## src/rtl/imem_arbiter.sv

```systemverilog
// imem_arbiter: shares the dual-read-port instruction BRAM between the fetch unit and the debug/loader port.
// Build option IMEM_ARB_PERF_EN adds saturating fetch-deny and debug-force performance counters.

module imem_arbiter_checker (
  input logic clk,
  input logic reset,
  input logic f_gnt,
  input logic d_gnt
);
  // At most one requester may own the memory in any cycle.
  a_single_owner: assert property (@(posedge clk) disable iff (reset) !(f_gnt && d_gnt));
endmodule

module imem_arbiter #(
  parameter int XLEN         = 32,
  parameter int STARVE_LIMIT = 4
) (
  input  logic            clk,
  input  logic            reset,
  input  logic            f_req,
  input  logic [XLEN-1:0] f_addr0,
  input  logic [XLEN-1:0] f_addr1,
  output logic            f_gnt,
  output logic            f_rvalid,
  output logic [XLEN-1:0] f_rdata0,
  output logic [XLEN-1:0] f_rdata1,
  input  logic            d_halt,
  input  logic            d_req,
  input  logic            d_we,
  input  logic [XLEN-1:0] d_addr,
  input  logic [XLEN-1:0] d_wdata,
  output logic            d_gnt,
  output logic            d_rvalid,
  output logic [XLEN-1:0] d_rdata,
  output logic            m_ren,
  output logic            m_we,
  output logic [XLEN-1:0] m_addr0,
  output logic [XLEN-1:0] m_addr1,
  output logic [XLEN-1:0] m_wdata,
  input  logic [XLEN-1:0] m_rdata0,
  input  logic [XLEN-1:0] m_rdata1
`ifdef IMEM_ARB_PERF_EN
  ,
  output logic [31:0]     perf_fetch_deny,
  output logic [15:0]     perf_dbg_force
`endif
);

  typedef enum logic [1:0] {ST_RUN = 2'd0, ST_FORCE = 2'd1, ST_HALTED = 2'd2} state_e;
  typedef enum logic [1:0] {OWN_NONE = 2'd0, OWN_FETCH = 2'd1, OWN_DBG_RD = 2'd2} owner_e;

  localparam logic [3:0] STARVE_LAST = 4'(STARVE_LIMIT - 1);

  state_e          state_r, state_s;
  owner_e          resp_owner_r, resp_owner_s;
  logic [3:0]      starve_cnt_r, starve_cnt_s;
  logic            f_gnt_s, d_gnt_s, d_denied_s;
  logic [XLEN-1:0] f_hold0_r, f_hold1_r, d_hold_r;

  // Arbitration: grants, starvation tracking and next state.
  always_comb begin
    state_s      = state_r;
    starve_cnt_s = 4'd0;
    f_gnt_s      = 1'b0;
    d_gnt_s      = 1'b0;
    d_denied_s   = 1'b0;
    case (state_r)
      ST_RUN: begin
        f_gnt_s    = f_req;
        d_gnt_s    = d_req & ~f_req;
        d_denied_s = d_req & f_req;
        // Halt outranks a pending force; the force slot is simply dropped.
        if (d_halt) begin
          state_s = ST_HALTED;
        end else if (d_denied_s && (starve_cnt_r == STARVE_LAST)) begin
          state_s = ST_FORCE;
        end else if (d_denied_s) begin
          starve_cnt_s = starve_cnt_r + 4'd1;
        end else begin
          starve_cnt_s = 4'd0;
        end
      end
      ST_FORCE, ST_HALTED: begin
        d_gnt_s = d_req;
        if (d_halt) begin
          state_s = ST_HALTED;
        end else begin
          state_s = ST_RUN;
        end
      end
      default: begin
        state_s = ST_RUN;
      end
    endcase
  end

  assign f_gnt = f_gnt_s & ~reset;
  assign d_gnt = d_gnt_s & ~reset;

  // BRAM drive and owner of next cycle's read data.
  always_comb begin
    m_ren        = 1'b0;
    m_we         = 1'b0;
    m_addr0      = '0;
    m_addr1      = '0;
    m_wdata      = '0;
    resp_owner_s = OWN_NONE;
    if (f_gnt) begin
      m_ren        = 1'b1;
      m_addr0      = f_addr0;
      m_addr1      = f_addr1;
      resp_owner_s = OWN_FETCH;
    end else if (d_gnt && d_we) begin
      m_we    = 1'b1;
      m_addr0 = d_addr;
      m_wdata = d_wdata;
    end else if (d_gnt) begin
      m_ren        = 1'b1;
      m_addr0      = d_addr;
      m_addr1      = d_addr;
      resp_owner_s = OWN_DBG_RD;
    end else begin
      resp_owner_s = OWN_NONE;
    end
  end

  // State, starvation counter, response owner and held read data.
  always_ff @(posedge clk) begin
    if (reset) begin
      state_r      <= ST_RUN;
      starve_cnt_r <= 4'd0;
      resp_owner_r <= OWN_NONE;
      f_hold0_r    <= '0;
      f_hold1_r    <= '0;
      d_hold_r     <= '0;
    end else begin
      state_r      <= state_s;
      starve_cnt_r <= starve_cnt_s;
      resp_owner_r <= resp_owner_s;
      if (resp_owner_r == OWN_FETCH) begin
        f_hold0_r <= m_rdata0;
        f_hold1_r <= m_rdata1;
      end
      if (resp_owner_r == OWN_DBG_RD) begin
        d_hold_r <= m_rdata0;
      end
    end
  end

  // BRAM data is already registered, so it passes straight through in the response cycle.
  assign f_rvalid = (resp_owner_r == OWN_FETCH);
  assign d_rvalid = (resp_owner_r == OWN_DBG_RD);
  assign f_rdata0 = f_rvalid ? m_rdata0 : f_hold0_r;
  assign f_rdata1 = f_rvalid ? m_rdata1 : f_hold1_r;
  assign d_rdata  = d_rvalid ? m_rdata0 : d_hold_r;

`ifdef IMEM_ARB_PERF_EN
  logic [31:0] perf_fetch_deny_r;
  logic [15:0] perf_dbg_force_r;

  // Saturating counters for fetch stalls and forced debug slots.
  always_ff @(posedge clk) begin
    if (reset) begin
      perf_fetch_deny_r <= 32'd0;
      perf_dbg_force_r  <= 16'd0;
    end else begin
      if (f_req && !f_gnt && (perf_fetch_deny_r != 32'hFFFF_FFFF)) begin
        perf_fetch_deny_r <= perf_fetch_deny_r + 32'd1;
      end
      if ((state_s == ST_FORCE) && (state_r != ST_FORCE) && (perf_dbg_force_r != 16'hFFFF)) begin
        perf_dbg_force_r <= perf_dbg_force_r + 16'd1;
      end
    end
  end

  assign perf_fetch_deny = perf_fetch_deny_r;
  assign perf_dbg_force  = perf_dbg_force_r;
`endif

  imem_arbiter_checker u_checker (
    .clk   (clk),
    .reset (reset),
    .f_gnt (f_gnt),
    .d_gnt (d_gnt)
  );

endmodule

```

## config.mk

```make
export PLATFORM = asap7
export DESIGN_NAME = imem_arbiter
export DESIGN_NICKNAME = d
export VERILOG_FILES = /design/src/rtl/imem_arbiter.sv
export SDC_FILE = /design/constraint.sdc
export NUM_CORES = 1
export LEC_CHECK = 0
export BUFFER_PORTS_ARGS = -buffer_cell BUFx3_ASAP7_75t_R
export CELL_PAD_IN_SITES_DETAIL_PLACEMENT = 1
export CELL_PAD_IN_SITES_GLOBAL_PLACEMENT = 2
export CORE_ASPECT_RATIO = 1.5
export CORE_MARGIN = 0.75
export CORE_UTILIZATION = 24
export CORNER = TC
export CTS_CLUSTER_DIAMETER = 10
export DETAILED_ROUTE_END_ITERATION = 6
export PLACE_DENSITY_LB_ADDON = 0.15
export SLEW_MARGIN = 20
export SYNTH_ARGS = -nofsm -noshare
export SYNTH_HDL_FRONTEND = slang
export SYNTH_SLANG_ARGS = --single-unit
```

## constraint.sdc

```tcl
# times in ps, capacitances in fF
create_clock -name clk -period 260 [get_ports clk]
set_clock_uncertainty 20 [all_clocks]
set_input_delay 26 -clock clk [delete_from_list [all_inputs] [get_ports clk]]
set_output_delay 26 -clock clk [all_outputs]
set_load 1 [all_outputs]
```

## asap7_excerpts/config.mk

```make
# Some lines of asap7/config.mk
# A value set with ?= is a default, which the design's own settings replace.
export DONT_USE_CELLS          = *x1p*_ASAP7* *xp*_ASAP7*
export DONT_USE_CELLS          += SDF* ICG*
export IO_PLACER_H             ?= M4
export IO_PLACER_V             ?= M5
export PLACE_DENSITY ?= 0.60
export MIN_ROUTING_LAYER       ?= M2
export MIN_CLK_ROUTING_LAYER   ?= M4
export MAX_ROUTING_LAYER       ?= M7
```

## asap7_excerpts/tech.lef

```lef
# Some lines of asap7/lef/asap7_tech_1x_201209.lef
LAYER M1
  TYPE ROUTING ;
  DIRECTION VERTICAL ;
  PITCH 0.036 ;
  WIDTH 0.018 ;
END M1
LAYER M2
  TYPE ROUTING ;
  DIRECTION HORIZONTAL ;
  WIDTH 0.018 ;
  PITCH 0.045 0.036 ;
END M2
LAYER M3
  TYPE ROUTING ;
  DIRECTION VERTICAL ;
  PITCH 0.036 ;
  WIDTH 0.018 ;
END M3
LAYER M4
  TYPE ROUTING ;
  DIRECTION HORIZONTAL ;
  PITCH 0.048 ;
  WIDTH 0.024 ;
END M4
LAYER M5
  TYPE ROUTING ;
  DIRECTION VERTICAL ;
  PITCH 0.048 ;
  WIDTH 0.024 ;
END M5
LAYER M6
  TYPE ROUTING ;
  DIRECTION HORIZONTAL ;
  PITCH 0.064 ;
  WIDTH 0.032 ;
END M6
LAYER M7
  TYPE ROUTING ;
  DIRECTION VERTICAL ;
  PITCH 0.064 ;
  WIDTH 0.032 ;
  TYPE ROUTING ;
  DIRECTION VERTICAL ;
END M7
# Some lines of asap7/lef/asap7sc7p5t_28_R_1x_220121a.lef
SITE asap7sc7p5t
  CLASS CORE ;
  SIZE 0.054 BY 0.270 ;
END asap7sc7p5t
```

## asap7_excerpts/setRC.tcl

```tcl
# Some lines of asap7/setRC.tcl
# kohm/um and fF/um, for estimates until the routed wires are extracted.
set_layer_rc -layer M2 -resistance 4.62311E-02 -capacitance 1.84542E-01
set_layer_rc -layer M3 -resistance 3.63251E-02 -capacitance 1.53955E-01
set_layer_rc -layer M4 -resistance 2.03083E-02 -capacitance 1.89434E-01
set_layer_rc -layer M5 -resistance 1.93005E-02 -capacitance 1.71593E-01
set_layer_rc -layer M6 -resistance 1.18619E-02 -capacitance 1.76146E-01
set_layer_rc -layer M7 -resistance 1.25311E-02 -capacitance 1.47030E-01
set_wire_rc -signal -resistance 3.23151E-02 -capacitance 1.73323E-01
set_wire_rc -clock -resistance 5.13971E-02 -capacitance 1.44549E-01
```

## asap7_excerpts/cells.lib

```liberty
/* Excerpt of the cell library that the flow read, with its values unchanged. It holds, for a
   selection of cell families, the type with the most instances after synthesis of run 1. Some cells
   of the worst setup path after synthesis of run 1 are included. Delay tables are given for some
   arcs of that path, cut to the rows and columns near its slews and loads. Of an arc's conditions,
   only those that set its delay on the path are kept. Units and nominal conditions, the same in
   each file, are given once. Other cells, attributes and tables are omitted. */
/* asap7/lib/NLDM/asap7sc7p5t_AO_RVT_TT_nldm_211120.lib.gz */
library (asap7sc7p5t_AO_RVT_TT_nldm_211120) {
  delay_model : table_lookup;
  capacitive_load_unit (1,ff);
  leakage_power_unit : "1pW";
  time_unit : "1ps";
  voltage_unit : "1V";
  nom_temperature : 25;
  nom_voltage : 0.7;
  operating_conditions (PVT_0P7V_25C) {
    process : 1;
    temperature : 25;
    voltage : 0.7;
  }
  lu_table_template (delay_template_7x7_x1) {
    variable_1 : input_net_transition;
    variable_2 : total_output_net_capacitance;
  }
  cell (AO22x2_ASAP7_75t_R) {
    area : 0.1458;
    pin (Y) {
      direction : output;
      function : "(A1 * A2) + (B1 * B2)";
      timing () {
        related_pin : "B1";
        timing_sense : positive_unate;
        timing_type : combinational;
        when : "(!A1 * A2 * B2)";
        cell_rise (delay_template_7x7_x1) {
          index_1 ("10, 20, 40");
          index_2 ("1.44, 2.88");
          values ( \
            "22.4769, 26.2704", \
            "24.7333, 28.515", \
            "28.6439, 32.4983" \
          );
        }
      }
    }
    pin (A1) {
      direction : input;
      capacitance : 0.510194;
      rise_capacitance : 0.510194;
      fall_capacitance : 0.509148;
    }
    pin (A2) {
      direction : input;
      capacitance : 0.558678;
      rise_capacitance : 0.552116;
      fall_capacitance : 0.558678;
    }
    pin (B1) {
      direction : input;
      capacitance : 0.546109;
      rise_capacitance : 0.546109;
      fall_capacitance : 0.537744;
    }
    pin (B2) {
      direction : input;
      capacitance : 0.584891;
      rise_capacitance : 0.584861;
      fall_capacitance : 0.584891;
    }
  }
  cell (AOI21x1_ASAP7_75t_R) {
    area : 0.11664;
    leakage_power () {
      value : 126.959;
    }
    pin (Y) {
      direction : output;
      function : "(!A1 * !B) + (!A2 * !B)";
    }
    pin (A1) {
      direction : input;
      capacitance : 1.11252;
      rise_capacitance : 1.09883;
      fall_capacitance : 1.11252;
    }
    pin (A2) {
      direction : input;
      capacitance : 0.963289;
      rise_capacitance : 0.963289;
      fall_capacitance : 0.962465;
    }
    pin (B) {
      direction : input;
      capacitance : 1.13437;
      rise_capacitance : 1.13437;
      fall_capacitance : 1.1324;
    }
  }
}
/* asap7/lib/NLDM/asap7sc7p5t_INVBUF_RVT_TT_nldm_220122.lib.gz */
library (asap7sc7p5t_INVBUF_RVT_TT_nldm_211120) {
  lu_table_template (delay_template_7x7_x1) {
    variable_1 : input_net_transition;
    variable_2 : total_output_net_capacitance;
  }
  cell (BUFx6f_ASAP7_75t_R) {
    area : 0.1458;
    pin (Y) {
      direction : output;
      function : "A";
      timing () {
        related_pin : "A";
        timing_sense : positive_unate;
        timing_type : combinational;
        cell_rise (delay_template_7x7_x1) {
          index_1 ("10, 20");
          index_2 ("2.88, 5.76, 11.52, 23.04");
          values ( \
            "16.4199, 18.8364, 23.095, 31.0416", \
            "19.7255, 22.1322, 26.3731, 34.3126" \
          );
        }
      }
    }
    pin (A) {
      direction : input;
      capacitance : 1.20287;
      rise_capacitance : 1.20169;
      fall_capacitance : 1.20287;
    }
  }
}
/* asap7/lib/NLDM/asap7sc7p5t_OA_RVT_TT_nldm_211120.lib.gz */
library (asap7sc7p5t_OA_RVT_TT_nldm_211120) {
  cell (OA21x2_ASAP7_75t_R) {
    area : 0.10206;
    leakage_power () {
      value : 177.822;
    }
    pin (Y) {
      direction : output;
      function : "(A1 * B) + (A2 * B)";
    }
    pin (A1) {
      direction : input;
      capacitance : 0.554684;
      rise_capacitance : 0.547145;
      fall_capacitance : 0.554684;
    }
    pin (A2) {
      direction : input;
      capacitance : 0.584891;
      rise_capacitance : 0.583924;
      fall_capacitance : 0.584891;
    }
    pin (B) {
      direction : input;
      capacitance : 0.572654;
      rise_capacitance : 0.572654;
      fall_capacitance : 0.565111;
    }
  }
}
/* asap7/lib/NLDM/asap7sc7p5t_SEQ_RVT_TT_nldm_220123.lib */
library (asap7sc7p5t_SEQ_RVT_TT_nldm_220123) {
  lu_table_template (delay_template_7x7) {
    variable_1 : input_net_transition;
    variable_2 : total_output_net_capacitance;
  }
  cell (DFFHQNx1_ASAP7_75t_R) {
    area : 0.2916;
    leakage_power () {
      value : 229.737;
    }
    pin (QN) {
      direction : output;
      function : "IQN";
      timing () {
        related_pin : "CLK";
        timing_sense : non_unate;
        timing_type : rising_edge;
        cell_rise (delay_template_7x7) {
          index_1 ("5, 10");
          index_2 ("1.44, 2.88, 5.76");
          values ( \
            "51.7585, 59.6949, 73.0025", \
            "53.4897, 61.4278, 74.7336" \
          );
        }
      }
    }
    pin (CLK) {
      direction : input;
      capacitance : 0.474736;
      rise_capacitance : 0.474467;
      fall_capacitance : 0.474736;
    }
    pin (D) {
      direction : input;
      capacitance : 0.558822;
      rise_capacitance : 0.558822;
      fall_capacitance : 0.555706;
    }
    ff (IQN,IQNN) {
      clocked_on : "CLK";
      next_state : "!D";
    }
  }
}
/* asap7/lib/NLDM/asap7sc7p5t_SIMPLE_RVT_TT_nldm_211120.lib.gz */
library (asap7sc7p5t_SIMPLE_RVT_TT_nldm_211120) {
  lu_table_template (delay_template_7x7_x1) {
    variable_1 : input_net_transition;
    variable_2 : total_output_net_capacitance;
  }
  cell (AND3x1_ASAP7_75t_R) {
    area : 0.08748;
    leakage_power () {
      value : 100.76;
    }
    pin (Y) {
      direction : output;
      function : "(A * B * C)";
    }
    pin (A) {
      direction : input;
      capacitance : 0.589755;
      rise_capacitance : 0.589102;
      fall_capacitance : 0.589755;
    }
    pin (B) {
      direction : input;
      capacitance : 0.553015;
      rise_capacitance : 0.553015;
      fall_capacitance : 0.541101;
    }
    pin (C) {
      direction : input;
      capacitance : 0.55229;
      rise_capacitance : 0.55229;
      fall_capacitance : 0.539277;
    }
  }
  cell (AND4x1_ASAP7_75t_R) {
    area : 0.10206;
    pin (Y) {
      direction : output;
      function : "(A * B * C * D)";
      timing () {
        related_pin : "D";
        timing_sense : positive_unate;
        timing_type : combinational;
        cell_rise (delay_template_7x7_x1) {
          index_1 ("10, 20, 40");
          index_2 ("0.72, 1.44");
          values ( \
            "30.4969, 34.6569", \
            "32.0554, 36.2086", \
            "34.6562, 38.8643" \
          );
        }
      }
    }
    pin (A) {
      direction : input;
      capacitance : 0.59462;
      rise_capacitance : 0.593463;
      fall_capacitance : 0.59462;
    }
    pin (B) {
      direction : input;
      capacitance : 0.552521;
      rise_capacitance : 0.552521;
      fall_capacitance : 0.541169;
    }
    pin (C) {
      direction : input;
      capacitance : 0.549304;
      rise_capacitance : 0.549304;
      fall_capacitance : 0.53609;
    }
    pin (D) {
      direction : input;
      capacitance : 0.567779;
      rise_capacitance : 0.567779;
      fall_capacitance : 0.554802;
    }
  }
  cell (OR2x2_ASAP7_75t_R) {
    area : 0.08748;
    leakage_power () {
      value : 150.186;
    }
    pin (Y) {
      direction : output;
      function : "(A) + (B)";
      timing () {
        related_pin : "A";
        timing_sense : positive_unate;
        timing_type : combinational;
        cell_rise (delay_template_7x7_x1) {
          index_1 ("20, 40, 80");
          index_2 ("1.44, 2.88");
          values ( \
            "23.8738, 27.2537", \
            "29.8404, 33.2585", \
            "38.0545, 41.5903" \
          );
        }
      }
    }
    pin (A) {
      direction : input;
      capacitance : 0.506717;
      rise_capacitance : 0.495458;
      fall_capacitance : 0.506717;
    }
    pin (B) {
      direction : input;
      capacitance : 0.520764;
      rise_capacitance : 0.520764;
      fall_capacitance : 0.519559;
    }
  }
}
```

# Use of the excerpt's cells after synthesis of run 1
# synth_cells_by_type
cell	n	area_um2
AND3x1	130	11.372
DFFHQNx1	104	30.326
OR2x2	98	8.573
AOI21x1	96	11.197
OA21x2	96	9.798
AO22x2	28	4.082
AND4x1	6	0.612
BUFx6f	4	0.583
types not in the excerpt (13)	133	11.824
total	695	88.369

# Cell delays on the worst setup path before layout of run 1
# OpenSTA, ideal clock, no wires.
# synth_launch
path_type	reg2out
launch_clock_arrival_ps	0.0
# synth_arcs
cell	pins	edge_in_out	input_transition_ps	fanout	load_cap_fF	arc_delay_ps
DFFHQNx1	CLK to QN	rise to rise	0.0	6	4.08	63.5
OR2x2	A to Y	rise to rise	47.0	3	1.63	31.7
AND4x1	D to Y	rise to rise	12.9	1	1.20	33.7
BUFx6f	A to Y	rise to rise	18.9	8	5.61	21.7
BUFx6f	A to Y	rise to rise	12.7	10	6.13	20.0
BUFx6f	A to Y	rise to rise	13.3	10	5.46	19.7
AO22x2	B1 to Y	rise to rise	12.4	1	1.00	21.9
# synth_capture
arrival_time_ps	212.2
required_time_ps	214.0
setup_slack_ps	1.8

==> results of run 1 <==
layout by cell type, fill, tap and decap left out, types with 3 or more instances in the layout:
master    count
AND4x1        4
AO32x1       32
AOI21x1      96
BUFx24        3
OA21x2       96
INVx1         3
AO22x2       30
BUFx2       107
BUFx8        10
OR2x2        98
AND3x4        6
BUFx3       411
BUFx6f       38
AND3x1      124
BUFx12f      60
AND2x2        4
DFFHQNx1    102
INVx3         3
power groups by stage:
stage          Combinational [uW]  Sequential, uW  Clock, uW
2_1_floorplan                 162             521          0
3_3_place_gp                  327             522          0
3_5_place_dp                  326             522          0
4_1_cts                       424             503        400
5_1_grt                       452             504        412
6_report                      435             503        390
cells by family (layout without fill, tap and decap cells):
logic type                count (synthesis)  in the layout
AOI/OAI and AO/OA                       257            257
xor gates and xnor gates                  2              2
buffers and inverters                    85            645
DFF                                     104            104
and+or+nand+nor                         247            247
metal layers:
metal	routed length, um	part of all wire
M4	454	0.12
M6	0	0
M2	1330	0.35
M5	164	0.043
M3	1880	0.49
M7	0	0
path summary, 6_finish.rpt:
check	from	cells after the start	to
worst min-delay path	m_rdata0[12]	4	d_hold_r[12]
worst max-delay path	resp_owner_r[1]	7	f_rdata0[17]
worst min register to register	f_hold0_r[16]	2	f_hold0_r[16]
worst max register to register	resp_owner_r[1]	7	d_hold_r[20]
flip-flops by register name, indices dropped and copies added (netlist names):
register / flops
f_hold0_r: 32
resp_owner_r: 2
state_r: 2
starve_cnt_r: 4
f_hold1_r: 32
d_hold_r: 32
area by class of cell:
class,instances,area (um^2),share of cell area
Inverter,7,0.452,0.00286
Tap cell,172,5.02,0.0317
Sequential cell,104,30.4,0.192
Multi-Input combinational cell,506,52.5,0.332
Clock inverter,4,0.569,0.00360
Timing Repair Buffer,622,66.6,0.421
Clock buffer,12,2.52,0.0160
worst max-delay path: stages (launching register included):
cell and delay (ps):
DFFHQNx3 87, BUFx12f 31, BUFx12f 20, BUFx12f 18, BUFx12f 19, AOI21x1 14
OR2x2 23, BUFx3 17
per-stage QoR:
step / instances / util / hold WS, ps
finish: 1427 / 0.435 / 3.30
global route: 1427 / 0.435 / 0.0492
CTS: 1409 / 0.423 / 0.0225
detailed placement: 1211 / 0.346 / 26.3
global placement: 1211 / 0.346 / 26.5
floorplan: 695 / - / 8.57
repair_timing:
action,in CTS,in global routing
setup endpoints to repair,198,199
pin swaps,63,76
setup buffers,35,18
hold endpoints to repair,101,2
gates resized for setup,178,49
gates cloned,44,7
hold buffers,104,2
==> flow_summary.ini, run 1 <==
[status]
outcome = finished with violations
violations = negative setup slack

[yosys]
synth_fa_ha_area_frac = 0
synth_most_common_cell = AND3x1
synth-xor-area-share = 0.00363
yosys.area_share.simple = 0.247
yosysTopAreaCellShare = 0.343
synthCells = 695
synth_cell_type_count = 21
synthTopCellsByCount = 130 x AND3x1, 104 x DFFHQNx1, 98 x OR2x2
syn_area_um2 = 88.4
seq_area_frac_synth = 0.343
synth_area_per_cell_um2 = 0.127
yosys.area.top_type = DFFHQNx1
synth_comb_area_leader = compound AO/OA/AOI/OAI gates
synth_warnings = 1
synth_compound_area_frac = 0.333
synthArstFlopShare = 0
synth_nets = 893
yosys-top-cells-area = DFFHQNx1 34%, AND3x1 13%, AOI21x1 13%
ys_ff_latch = 104
ys.flop_type = DFFHQNx1

[global_route]
m2_usage = 0.191
grt_pass1_wl_mm = 5.46
overflow = 0
grt_most_used_layer = M3
grt_start_max_net_pins = 67
grt_pass1_vias = 9420
use_m4 = 0.0624
grt_usage = 0.104
grt_use_m3 = 0.221

[power_and_ir_drop]
pwr-share-comb = 0.327
powerDensity_nw_per_um2 = 8400
clockPowerShare = 0.294
internal-power_uw = 973
p_seq_frac = 0.379
p_leak_uw = 0.201
power.total_uw = 1330
ir_drop_v = 0.00394
switching_share = 0.267
p_sw_uw = 354

[worst_hold_path]
hp-class = input pin to register

[sta]
tightest_slew_ps = 203
timing.final.crit_share = 1.30
hold_viol_final = 0
fin_setup_tns_ps = -13273
max_slew_margin = 0.367
fin_ws_ps = -78.0
setup_viol = 200
drv_slew = 0
max_freq_ghz = 2.96
period_needed_ps = 338
rsz0062_at_grt = true

[cts]
numCtsBuffers = 9
clock_sinks = 104
cts_tree = done
clk_pin_slew_worst_paths_ps = 21
insertion_delay_ps = 58
htreeDepth = 3
cts-root-buf = BUFx8
clock_path_buffers = 2

[placed_design]
place.gp.congestion = 0.639
pre_cts_ws_ps = -11.7
port_buffers = 395
dpl_cell_area_um2 = 126
dp_hpwl_mm = 2.41

[critical_path]
cp_data_required_time_ps = 214
r2r_slack_ps = -5
worstSetupPathType = register to output port
cp-end-kind = output port
startpoint_type = register
cp_max_fo = 6
arrival_ps = 292

[detailed_routing]
drcViolationCount = 0
totalWireLength_mm = 3.82
via_per_inst = 6.60
avgRoutedWirePerCell_um = 2.68
via_count = 9425
drt_first_pass_iters = 5
drt_iter0_drc = 141
ant_nets = 0

[final_layout]
fin_area_um2 = 158
post_route_cells_drive_above_1_share = 0.705
fillers = 2357
diodes = 0
nNetsFinal = 1448
syn2layout_area_growth_pct = 78.8

[floorplan]
fp.dieH_um = 25.0
start_util = 0.243
die_area_um2 = 429
core_um2 = 364
num_rows = 86
ioPinCount = 396
die_w_um = 17.2

[flow_run]
cap_violations = 0
Power figures use the tool's default switching activity.
==> run 2: changes to the inputs <==
--- a/config.mk
+++ b/config.mk
@@ -6,10 +6,11 @@
 export NUM_CORES = 1
 export LEC_CHECK = 0
 export BUFFER_PORTS_ARGS = -buffer_cell BUFx3_ASAP7_75t_R
+export CAP_MARGIN = 25
 export CELL_PAD_IN_SITES_DETAIL_PLACEMENT = 1
 export CELL_PAD_IN_SITES_GLOBAL_PLACEMENT = 2
-export CORE_ASPECT_RATIO = 1.5
-export CORE_MARGIN = 0.75
+export CORE_ASPECT_RATIO = 1.1
+export CORE_MARGIN = 3
 export CORE_UTILIZATION = 24
 export CORNER = TC
 export CTS_CLUSTER_DIAMETER = 10
==> run 2 against run 1 <==
- the flow finishes with violations (negative hold slack, negative setup slack)
- power fell by 6.5%
- die area rose by 48%
- sequential share of layout area fell by 0.52 points
- largest cell class unchanged
==> flow_summary.ini, run 2 (same netlist as run 1, synthesis figures left out) <==
[status]
outcome = finished with violations
violations = negative hold slack, negative setup slack

[critical_path]
crit_end = m_addr1[27]
reg2reg_from = resp_owner_r[0]
startpoint = state_r[1]
arrival_ps = 317
worstSetupPathType = register to output port
r2r_slack_ps = -8
reg2reg_depth = 7
cp_max_fo = 45
startpoint_type = register
cp_data_required_time_ps = 214
worstReg2RegEnd = f_hold1_r[29]
cp-end-kind = output port

[cts]
cts_tree = done
clk_pin_slew_worst_paths_ps = 35
htreeDepth = 3
clock_sinks = 104
insertion_delay_ps = 72
clock_path_buffers = 2
cts-root-buf = BUFx4
numCtsBuffers = 9

[floorplan]
ioPinCount = 396
fp.dieH_um = 26.1
core_um2 = 360
num_rows = 73
die_area_um2 = 635
die_w_um = 24.3
start_util = 0.246

[detailed_routing]
avgRoutedWirePerCell_um = 3.40
drt_first_pass_iters = 4
ant_nets = 0
via_count = 10018
drcViolationCount = 0
totalWireLength_mm = 5.01
drt_iter0_drc = 158
via_per_inst = 6.81

[sta]
hold_viol_final = 2
rsz0062_at_grt = true
tightest_slew_ps = 170
period_needed_ps = 363
drv_slew = 0
fin_ws_ps = -103
max_slew_margin = 0.469
timing.final.crit_share = 1.40
setup_viol = 201
fin_setup_tns_ps = -16607
max_freq_ghz = 2.76
whs_ps = -2.37

[final_layout]
layout_commonest_cell = BUFx3
nNetsFinal = 1519
post_route_cells_drive_above_1_share = 0.724
diodes = 0
fin_area_um2 = 162
fillers = 2362
final_cell_mix = 387 x BUFx3, 189 x BUFx2, 120 x AND3x1, 102 x DFFHQNx1, 98 x OR2x2
syn2layout_area_growth_pct = 83.8
top_regs = d_hold_r: 32 flops, f_hold0_r: 32 flops, f_hold1_r: 32 flops
finalNonFillerCells = 1472

[placed_design]
place.gp.congestion = 0.618
dpl_cell_area_um2 = 125
port_buffers = 395
dp_hpwl_mm = 3.56
place_inst = 1185

[power_and_ir_drop]
powerDensity_nw_per_um2 = 7640
p_leak_uw = 0.206
ir_drop_v = 0.00265

[flow_run]
cap_violations = 0

[global_route]
overflow = 0
grt_start_max_net_pins = 62
grt_usage = 0.0911
grt_pass1_vias = 9704
grt_pass1_wl_mm = 6.80

[worst_hold_path]
hp-class = input pin to register
[run 2: changes by cell type in the layout (fill, tap and decap cells not counted), sizes merged]
cell / change
BUF: +68
INV: +2
CKINVDC: +1
[run 2: timing repair]
item                       CTS  global route
setup endpoints to repair  198           200
resized for setup          165            61
setup buffers               25            17
hold buffers               185             5
hold endpoints to repair   104             5
pin swaps                   33            55
gates cloned                45             5
[run 2: how the worst min path moves through the flow]
| stage | startpoint | slack, ps | end | depth (start not counted) |
|---|---|---|---|---|
| 2_1_floorplan | d_halt | 9 | state_r[1] | 1 |
| 3_3_place_gp | d_halt | 26 | state_r[1] | 2 |
| 3_5_place_dp | d_halt | 26 | state_r[1] | 2 |
| 4_1_cts | m_rdata0[20] | 0.1 | d_hold_r[20] | 5 |
| 5_1_grt | reset | -1 | f_hold1_r[2] | 4 |
| 6_report | reset | -2 | f_hold1_r[1] | 4 |
[run 2: worst max-delay path, stage by stage (launching register included)]
cell and delay [ps]:
DFFHQNx1 72, OR2x2 29, AND4x2 47, BUFx12f 28
AO32x1 31, BUFx3 20
[run 2: power by group]
part           leakage (uW)  total, uW  internal, uW  switching, uW
registers            0.0232        501           492           8.63
clock network       0.00212        279          85.3            194
logic                 0.180        462           289            172
[run 2: stage by stage]
step                total power (uW)   util  setup slack (ps)  hold WS (ps)
floorplan                        683      -              1.85          8.57
detailed placement               855  0.348             -17.4          26.2
finish                          1240  0.451              -103         -2.37
global route                    1280  0.451              -113        -0.981
CTS                             1240  0.438             -98.0         0.117
global placement                 856  0.348             -16.9          26.1
[run 2: layout make-up]
| cell class | instances | area, um^2 | share of cell area |
|---|---|---|---|
| clock buffers | 10 | 0.991 | 0.00610 |
| clock inverters | 6 | 1.12 | 0.00691 |
| inverters | 7 | 0.467 | 0.00287 |
| multi-input cells | 506 | 53.1 | 0.327 |
| flip-flops and latches | 104 | 30.4 | 0.187 |
| well taps | 146 | 4.26 | 0.0262 |
| repair buffers | 692 | 72.0 | 0.443 |
| repair inverters | 1 | 0.146 | 0.000898 |
[run 2: metal layers]
| metal | global-route usage | up-vias | wire (um) |
|---|---|---|---|
| M1 | - | 3758 | - |
| M6 | 0.00563 | 14 | 33 |
| M3 | 0.143 | 681 | 1840 |
| M7 | 0.00557 | - | 34 |
| M2 | 0.157 | 5269 | 1570 |
| M5 | 0.0777 | 16 | 731 |
| M4 | 0.0757 | 280 | 797 |
